### config.mk
export PLATFORM = ihp-sg13g2
export DESIGN_NAME = fib_seq_ctrl
export DESIGN_NICKNAME = d
export VERILOG_FILES = /design/src/rtl/fib_seq_ctrl.sv
export SDC_FILE = /design/constraint.sdc
export NUM_CORES = 1
export LEC_CHECK = 0
export BUFFER_PORTS_ARGS = -buffer_cell sg13g2_buf_2
export CORE_MARGIN = 17
export CORE_UTILIZATION = 58
export CTS_CLUSTER_SIZE = 8
export DETAILED_ROUTE_END_ITERATION = 6
export GPL_ROUTABILITY_DRIVEN = 0
export HOLD_SLACK_MARGIN = 0.15
export PLACE_DENSITY = 0.82
export REMOVE_ABC_BUFFERS = 1
export SYNTH_ARGS = -nofsm -noshare
export SYNTH_HDL_FRONTEND = slang
export SYNTH_SLANG_ARGS = --single-unit
### constraint.sdc
create_clock -name clk -period 2.1 [get_ports clk]
set_input_delay 0.315 -clock clk [delete_from_list [all_inputs] [get_ports clk]]
set_output_delay 0.315 -clock clk [all_outputs]
set_load 0.1 [all_outputs]
### src/rtl/fib_seq_ctrl.sv
// ---------------------------------------------------------------------------
// fib_seq_ctrl
//
// Clocked sequencer and consumer for an asynchronous two-phase dual-rail
// Fibonacci ring. The block enables the ring and synchronises its dual-rail
// output word. It waits for every bit to carry a token, decodes the token to
// binary and offers it on a valid/ready result stream. Once the consumer has
// taken the result it returns the two-phase acknowledge. Software asks for
// "N terms" through a command handshake. Between commands the acknowledge is
// withheld, so the ring stalls without losing a token.
//
// Ports
//   clk        system clock
//   rst        asynchronous active-low reset (shared with the ring)
//   cmd_valid  command request
//   cmd_ready  command accepted when cmd_valid && cmd_ready
//   cmd_count  number of terms to deliver (0 = no-op)
//   start      ring enable, held high from the first command until reset
//   ack_o      two-phase acknowledge to the ring
//   out_i      ring dual-rail word, [i][1] = true rail, [i][0] = false rail
//   res_valid  result available
//   res_ready  result consumed when res_valid && res_ready
//   res_data   binary term value
//   res_index  global term index since reset (wraps)
//   res_last   final term of the current command
//   busy       controller not idle
//   wrap_err   sticky: a term was smaller than the term before it
//   rail_err   sticky: both rails of one bit toggled within a token
// ---------------------------------------------------------------------------
module fib_seq_ctrl #(
    parameter int WIDTH       = 32,
    parameter int CNT_W       = 16,
    parameter int SYNC_STAGES = 2,
    parameter int STABLE_CYC  = 2
) (
    input  logic                  clk,
    input  logic                  rst,
    input  logic                  cmd_valid,
    output logic                  cmd_ready,
    input  logic [CNT_W-1:0]      cmd_count,
    output logic                  start,
    output logic                  ack_o,
    input  logic [WIDTH-1:0][1:0] out_i,
    output logic                  res_valid,
    input  logic                  res_ready,
    output logic [WIDTH-1:0]      res_data,
    output logic [CNT_W-1:0]      res_index,
    output logic                  res_last,
    output logic                  busy,
    output logic                  wrap_err,
    output logic                  rail_err
);

    // Stability counter only has to reach STABLE_CYC-1; the capture happens
    // on the cycle that would take it to STABLE_CYC.
    localparam int                STAB_W    = (STABLE_CYC > 1) ? $clog2(STABLE_CYC) : 1;
    localparam logic [STAB_W-1:0] STAB_LAST = STAB_W'(STABLE_CYC - 1);
    localparam logic [CNT_W-1:0]  CNT_ONE   = CNT_W'(1);

    typedef enum logic [1:0] {
        S_IDLE,
        S_WAIT,
        S_HOLD,
        S_ACKWAIT
    } state_e;

    // -----------------------------------------------------------------------
    // Rail synchroniser
    // -----------------------------------------------------------------------
    logic [WIDTH-1:0][1:0] sync_q [SYNC_STAGES];
    logic [WIDTH-1:0][1:0] s;

    // NOTE: sequential state uses non-blocking assignments only, so every
    // flop samples the values from before the clock edge.
    always_ff @(posedge clk or negedge rst) begin
        if (!rst) begin
            // NOTE: the synchroniser array is reset on purpose. After reset it
            // agrees with prev_q (also zero), so no phantom token is seen.
            for (int k = 0; k < SYNC_STAGES; k++) begin
                sync_q[k] <= '0;
            end
        end else begin
            sync_q[0] <= out_i;
            for (int k = 1; k < SYNC_STAGES; k++) begin
                sync_q[k] <= sync_q[k-1];
            end
        end
    end

    assign s = sync_q[SYNC_STAGES-1];

    // -----------------------------------------------------------------------
    // Completion detection and decode against the previous rail state
    // -----------------------------------------------------------------------
    logic [WIDTH-1:0][1:0] prev_q;
    logic [WIDTH-1:0][1:0] s_last_q;
    logic [WIDTH-1:0]      tok;
    logic [WIDTH-1:0]      both;
    logic [WIDTH-1:0]      val;
    logic                  complete;
    logic                  rail_bad;
    logic                  stable_now;

    // NOTE: every combinational output gets a default first, so no path leaves
    // a signal unassigned and no latch is inferred.
    always_comb begin
        tok  = '0;
        both = '0;
        val  = '0;
        for (int i = 0; i < WIDTH; i++) begin
            tok[i]  = (s[i] != prev_q[i]);
            val[i]  = s[i][1] ^ prev_q[i][1];
            both[i] = (s[i][1] ^ prev_q[i][1]) & (s[i][0] ^ prev_q[i][0]);
        end
    end

    assign complete   = &tok;
    assign rail_bad   = |both;
    // A word counts toward stability only if it is complete and identical to
    // the word seen on the previous cycle. Skew and glitches reset the count.
    assign stable_now = complete && (s == s_last_q);

    // -----------------------------------------------------------------------
    // Control FSM with registered outputs
    // -----------------------------------------------------------------------
    state_e              state_q;
    logic                cmd_ready_q;
    logic                start_q;
    logic                ack_q;
    logic                res_valid_q;
    logic [WIDTH-1:0]    res_data_q;
    logic [WIDTH-1:0]    last_term_q;
    logic [CNT_W-1:0]    index_q;
    logic [CNT_W-1:0]    remain_q;
    logic                res_last_q;
    logic                busy_q;
    logic                wrap_q;
    logic                rail_q;
    logic [STAB_W-1:0]   stab_q;

    always_ff @(posedge clk or negedge rst) begin
        if (!rst) begin
            state_q     <= S_IDLE;
            cmd_ready_q <= 1'b0;
            start_q     <= 1'b0;
            ack_q       <= 1'b0;
            res_valid_q <= 1'b0;
            res_data_q  <= '0;
            last_term_q <= '0;
            index_q     <= '0;
            remain_q    <= '0;
            res_last_q  <= 1'b0;
            busy_q      <= 1'b0;
            wrap_q      <= 1'b0;
            rail_q      <= 1'b0;
            stab_q      <= '0;
            prev_q      <= '0;
            s_last_q    <= '0;
        end else begin
            s_last_q <= s;

            case (state_q)
                S_IDLE: begin
                    cmd_ready_q <= 1'b1;
                    if (cmd_valid && cmd_ready_q) begin
                        // start is set even by a zero-count command and never
                        // drops, so the ring never sees a spurious ack edge.
                        start_q <= 1'b1;
                        if (cmd_count != '0) begin
                            remain_q    <= cmd_count;
                            stab_q      <= '0;
                            cmd_ready_q <= 1'b0;
                            busy_q      <= 1'b1;
                            state_q     <= S_WAIT;
                        end
                    end
                end

                S_WAIT: begin
                    if (rail_bad) begin
                        rail_q <= 1'b1;
                    end
                    if (stable_now) begin
                        if (stab_q == STAB_LAST) begin
                            res_data_q  <= val;
                            res_valid_q <= 1'b1;
                            res_last_q  <= (remain_q == CNT_ONE);
                            state_q     <= S_HOLD;
                        end else begin
                            stab_q <= stab_q + STAB_W'(1);
                        end
                    end else begin
                        stab_q <= '0;
                    end
                end

                S_HOLD: begin
                    if ((index_q != '0) && (res_data_q < last_term_q)) begin
                        wrap_q <= 1'b1;
                    end
                    if (res_ready) begin
                        // The ring is stalled on this token, so s still holds
                        // it and becomes the reference for the next one.
                        prev_q      <= s;
                        ack_q       <= ~ack_q;
                        index_q     <= index_q + CNT_ONE;
                        remain_q    <= remain_q - CNT_ONE;
                        last_term_q <= res_data_q;
                        stab_q      <= '0;
                        res_valid_q <= 1'b0;
                        res_last_q  <= 1'b0;
                        if (remain_q > CNT_ONE) begin
                            state_q <= S_ACKWAIT;
                        end else begin
                            cmd_ready_q <= 1'b1;
                            busy_q      <= 1'b0;
                            state_q     <= S_IDLE;
                        end
                    end
                end

                S_ACKWAIT: begin
                    // One cycle for prev_q to settle before the next token is
                    // compared against it.
                    state_q <= S_WAIT;
                end

                default: begin
                    state_q <= S_IDLE;
                end
            endcase
        end
    end

    assign cmd_ready = cmd_ready_q;
    assign start     = start_q;
    assign ack_o     = ack_q;
    assign res_valid = res_valid_q;
    assign res_data  = res_data_q;
    assign res_index = index_q;
    assign res_last  = res_last_q;
    assign busy      = busy_q;
    assign wrap_err  = wrap_q;
    assign rail_err  = rail_q;

endmodule

---- Word-level counts from Yosys, hierarchy flattened ----
Index checks and enable logic that the tools add are counted.
operators by class
  bitwise operators ....................... 97
  equality and inequality tests ........... 43
  reductions and logical operators ........ 22
  muxes and demuxes ....................... 33
  magnitude comparators ................... 2
  $add $sub $neg .......................... 3
operators with widths
  cell                                                                               number
  64-bit == test                                                                     1
  2-bit inequality test                                                              32
  1-bit XOR                                                                          64
  16-bit two-way mux                                                                 3
  1-bit AND                                                                          32
  32-bit less-than comparator                                                        1
  16-bit one-hot mux with 2 select lines                                             1
  32-bit AND reduction                                                               1
  16-bit nonzero test                                                                2
  32-bit OR reduction                                                                1
  1-bit two-way mux                                                                  17
  16-bit by 1-bit adder with 16-bit output (second input constant)                   1
  16-bit by 1-bit == test with 1-bit output (second input constant)                  1
  16-bit by 1-bit greater-than comparator with 1-bit output (second input constant)  1
  16-bit by 1-bit subtractor with 16-bit output (second input constant)              1
  2-bit two-way mux                                                                  6
  2-bit inequality test (second input constant)                                      6
  4-bit AND reduction                                                                3
  5-bit AND reduction                                                                2
  1-bit one-hot mux with 2 select lines                                              4
  2-bit one-hot mux with 4 select lines                                              1
  2-bit AND reduction                                                                4
  3-bit AND reduction                                                                2
  2-bit == test (second input constant)                                              2
  8 further kinds                                                                    11
storage, ports and cells
  word-level logic and storage cells ...... 342
  input port bits ......................... 84
  flip-flop bits (word level) ............. 363

---- Depth between registers and ports, before layout ----
  depth in word-level cells ............... 5
  depth in mapped cells ................... 10

---- Worst setup path before layout ----
No wires, ideal clock.
  path kind ............................... reg2reg
  start point ............................. register index_q[0], in the netlist res_index[0]
  end point ............................... register index_q[15], in the netlist res_index[15]
  period minus slack after synthesis ...... 1.670 ns
  path buffers ............................ 1
  setup slack ............................. 0.430 ns
  setup time .............................. 0.138 ns
  required time ........................... 1.962 ns
  cell stages (with the launch flop) ...... 9
  data arrival time ....................... 1.532 ns
  cells stage by stage .................... dfrbpq_1 > nand2_1 > nor4_2 > and2_1 > buf_2 > and4_1 > and2_1 > nand3_1 > xnor2_1
on the way
  word-level cells in the longest chain between the ends .. 1
ends and longest elaborated chain
  what                                      line  RTL
  start: declaration                        133   logic [CNT_W-1:0] index_q;
  start signal: assignment                  206   index_q <= index_q + CNT_ONE;
  16-bit by 1-bit adder with 16-bit output  206
No other way between the ends.
A chain may end at the register's enable or synchronous reset.

---- Worst setup path in the final report ----
  start point ............................. register sync_q, in the netlist s[22]
  end point ............................... register res_data_q[27], in the netlist res_data[27]
on the way
  word-level cells in the longest chain between the ends .. 4
ends and longest elaborated chain
  what                                      line  RTL
  start: declaration                        70    logic [WIDTH-1:0][1:0] sync_q [SYNC_STAGES];
  start signal: indexed assignment          85    sync_q[k] <= sync_q[k-1];
  2-bit inequality test                     111   tok[i] = (s[i] != prev_q[i]);
  32-bit AND reduction                      117   assign complete = &tok;
  1-bit logical AND (*)                     121   assign stable_now = complete && (s == s_last_q);
  3-bit AND reduction (no source line) (*)  n/a
  end signal: assignment                    185   res_data_q <= val;
  end: declaration                          131   logic [WIDTH-1:0] res_data_q;
Mark *: on every way between the ends. The rest lies on a longest branch, timed or not.

==> impl_metrics.py <==
metrics = {
    "synthesis": {
        "synth_area_leaders": "dfrbpq_1 67%, mux2_1 8.0%, xnor2_1 5.4%",
        "synth.distinct_cells": 37,
        "synth_warnings": 1,
        "netlist_instances": 1094,
        "synth-seq-area-share_pct": 67.3,
        "synth_top_cell_by_area": "dfrbpq_1",
        "yosys.area_share.simple_pct": 8.26,
        "synth-compound-area-share_pct": 4.81,
        "ys_seq_elements": 363,
        "synth_ff_type": "dfrbpq_1",
        "synthMuxAreaShare_pct": 8.11,
        "synth_comb_area_leader": "XOR/XNOR gates",
        "avgSynthCellArea_um2": 24.1,
        "synth_xor_area_share_pct": 8.52,
        "netlist_area_mm2": 0.0264,
        "synth_top_area_share_pct": 67.3,
    },
    "clocking": {
        "cts_setup_buffers": 0,
        "cts_buffers": 55,
        "ctsResizeCount": 0,
        "clockBufferDepth": 3,
        "clock_latency_ns": 0.33,
        "cts-hold-fix-buffers": 64,
        "clk_pin_slew_ns": 0.03,
        "htreeDepth": 3,
        "clock_sinks": 363,
        "cts_tree": "done",
        "cts_root_buffer": "buf_8",
    },
    "floorplan": {
        "die_x_um": 247,
        "design.core.area_mm2": 0.0442,
        "dieArea_mm2": 0.0612,
        "io_pins": 140,
        "rows": 55,
        "start_util_pct": 59.7,
        "tapCellCount": 0,
        "die_y_um": 247,
    },
    "final_layout": {
        "nets": 1510,
        "seq_area_mm2": 0.0178,
        "syn_to_final_growth_pct": 19.3,
        "instances_no_fill": 1427,
        "design_area_mm2": 0.0315,
        "multiInputGateArea_mm2": 0.00784,
        "fillers": 1722,
        "final_layout_size_suffix_gt1_share_pct": 15.4,
        "n_antenna_cell": 0,
    },
    "route": {
        "dr.first_iter.drc_count": 518,
        "drc": 0,
        "num_vias": 9261,
        "wl_per_cell_um": 32.0,
        "antenna_left": 0,
        "postRouteWirelength_um": 45600,
        "first_pass_iters": 4,
        "via_per_inst": 6.49,
    },
    "sta": {
        "fin_skew_ns": 0.0143,
        "drv_fanout": 0,
        "setup_viol": 0,
        "drv_slew": 0,
        "rsz0062_at_grt": "false",
        "tightestPinTransition_ns": 0.313,
        "max_freq_ghz": 0.536,
        "slew-limit-headroom_pct": 87.5,
        "setup_tns_ns": 0,
        "fin_crit_ns": 1.86,
        "finalCritPeriodShare_pct": 88.8,
        "hold_violations": 0,
    },
    "placement": {
        "dp_hpwl_um": 33200,
        "dp_cells": 1305,
        "portBuffers": 139,
        "placed_area_mm2": 0.0280,
    },
    "critical_path": {
        "crit_type": "flop to flop",
        "crit_path_top_delay_cell": "nand4_1",
        "crit_chain": "xor2_1, nor4_2, nand4_1, or3_1, or4_1, or2_2, buf_1, mux2_1",
        "path_delay_family": "simple AND/OR/NAND/NOR gates",
        "critical_path.max_fanout": 8,
        "cp_data_required_time_ns": 2.30,
        "critPathArrivalTime_ns": 2.06,
        "start_kind": "flop",
        "critPathMaxStageDelay_ns": 0.24,
        "crit_path_end_kind": "flop",
        "crit_buf_inv": 1,
    },
    "global_routing": {
        "grt_overflow": 0,
        "metal4_usage_pct": 0.0425,
        "metal3_usage_pct": 14.8,
        "grt_pass1_vias": 9709,
        "grt_usage_pct": 9.86,
        "grt_use_metal2_pct": 25.7,
        "grt_pass1_wl_um": 70500,
        "grt_max_degree": 9,
        "top_usage_layer": "Metal2",
        "antenna_found_initial": 0,
    },
    "job": {
        "cap_violations": 0,
    },
    "hold_path": {
        "hold_class": "flop to flop",
    },
    "run_status": {
        "status": "finished clean",
    },
    "pwr": {
        "vdd_ir_drop_max_v": 0.0108,
        "p_leak_nw": 1070,
        "cellPowerDensity_mw_per_mm2": 506,
    },
}
[worst reg2reg max path: cells and delay by family (launching register included)]
family	cells	stage delay, ns
xor+xnor	1	0.13
buf+inv	1	0.20
flops	1	0.21
mux	1	0.18
simple gates	5	1.03
[where the power goes]
part | total (W) | internal, W | switching [W]
Sequential | 0.00966 | 0.00953 | 0.000136
Combinational | 0.000659 | 0.000297 | 0.000362
Clock | 0.00562 | 0.00369 | 0.00193
Total | 0.0159 | 0.0135 | 0.00243
[worst paths after layout]
check                                      startpoint                       end  slack [ns]  depth (start not counted)
worst max-delay path                  s[22]$_DFF_PN0_  res_data[27]$_DFFE_PN0P_        0.24                          8
worst min-delay path            sync_q[103]$_DFF_PN0_           s[39]$_DFF_PN0_        0.18                          0
worst max register to register        s[22]$_DFF_PN0_  res_data[27]$_DFFE_PN0P_        0.24                          8
worst min register to register  sync_q[103]$_DFF_PN0_           s[39]$_DFF_PN0_        0.18                          0
max in group asynchronous                         rst      wrap_err$_DFFE_PN0P_        1.15                          4
min in group asynchronous                         rst    prev_q[30]$_DFFE_PN0P_        0.40                          2
[cell type report]
cell class	instances	share of cell area, %
inverters	68	1.19
repair buffers	305	9.77
flip-flops and latches	363	56.4
multi-input cells	633	24.9
clock buffers	58	7.73
[cell usage after synthesis, types with 2 or more instances]
| library cell | n |
|---|---|
| inv_2 | 2 |
| inv_1 | 66 |
| a22oi_1 | 26 |
| nand2b_1 | 27 |
| dfrbpq_1 | 363 |
| xor2_1 | 57 |
| nand4_1 | 20 |
| buf_2 | 9 |
| nor2_2 | 2 |
| or4_1 | 3 |
| buf_16 | 4 |
| a221oi_1 | 9 |
| nor4_1 | 27 |
| xnor2_1 | 98 |
| nor4_2 | 5 |
| nor2b_1 | 17 |
| and4_1 | 4 |
| and2_1 | 9 |
| buf_1 | 15 |
| nand2_1 | 36 |
| nand3b_1 | 2 |
| o21ai_1 | 65 |
| a21oi_1 | 28 |
| nor3_1 | 9 |
| mux2_1 | 117 |
| nand3_1 | 21 |
| or3_1 | 2 |
| nor2_1 | 37 |
| or2_1 | 6 |
[logic make-up after synthesis]
| logic type | after synthesis |
|---|---|
| compound gates | 129 |
| mux | 118 |
| xor+xnor | 155 |
| simple gates | 231 |
| buf+inv | 98 |
| flops | 363 |
[layer usage]
layer,share of wire [%],routed length [um]
Metal5,0.21,96
Metal4,2.9,1310
Metal3,42,19100
Metal2,55,25100
[registers in the layout (all words and copies together) (netlist names), 2 cells and up]
register     count
prev_q          64
s               64
s_last_q        64
sync_q          64
last_term_q     32
res_data        32
remain_q        16
res_index       16
state_q          2
[cells in the final DEF (no fill, tap or decap), drive strengths merged, types with 17 or more instances in the layout]
cell type	Yosys	layout
a21oi	28	28
a22oi	26	26
buf	30	299
dfrbpq	363	363
dlygate4sd3	0	64
inv	68	68
mux2	118	118
nand2	37	37
nand2b	28	28
nand3	21	21
nand4	20	20
nor2	39	39
nor2b	17	17
nor4	32	32
o21ai	65	65
xnor2	98	98
xor2	57	57
[stage by stage]
step / power, W / hold WS [ns] / worst slack, ns / util [%]
final: 0.0159 / 0.182 / 0.236 / 71.3
after global routing: 0.0163 / 0.160 / 0.155 / 71.3
after detailed placement: 0.0103 / 0.184 / 0.270 / 63.4
after floorplan: 0.0100 / 0.184 / -1.76 / -
after CTS: 0.0160 / 0.159 / 0.252 / 71.3
after global placement: 0.0103 / 0.184 / 0.334 / 63.4
(Power assumes the default switching activity.)
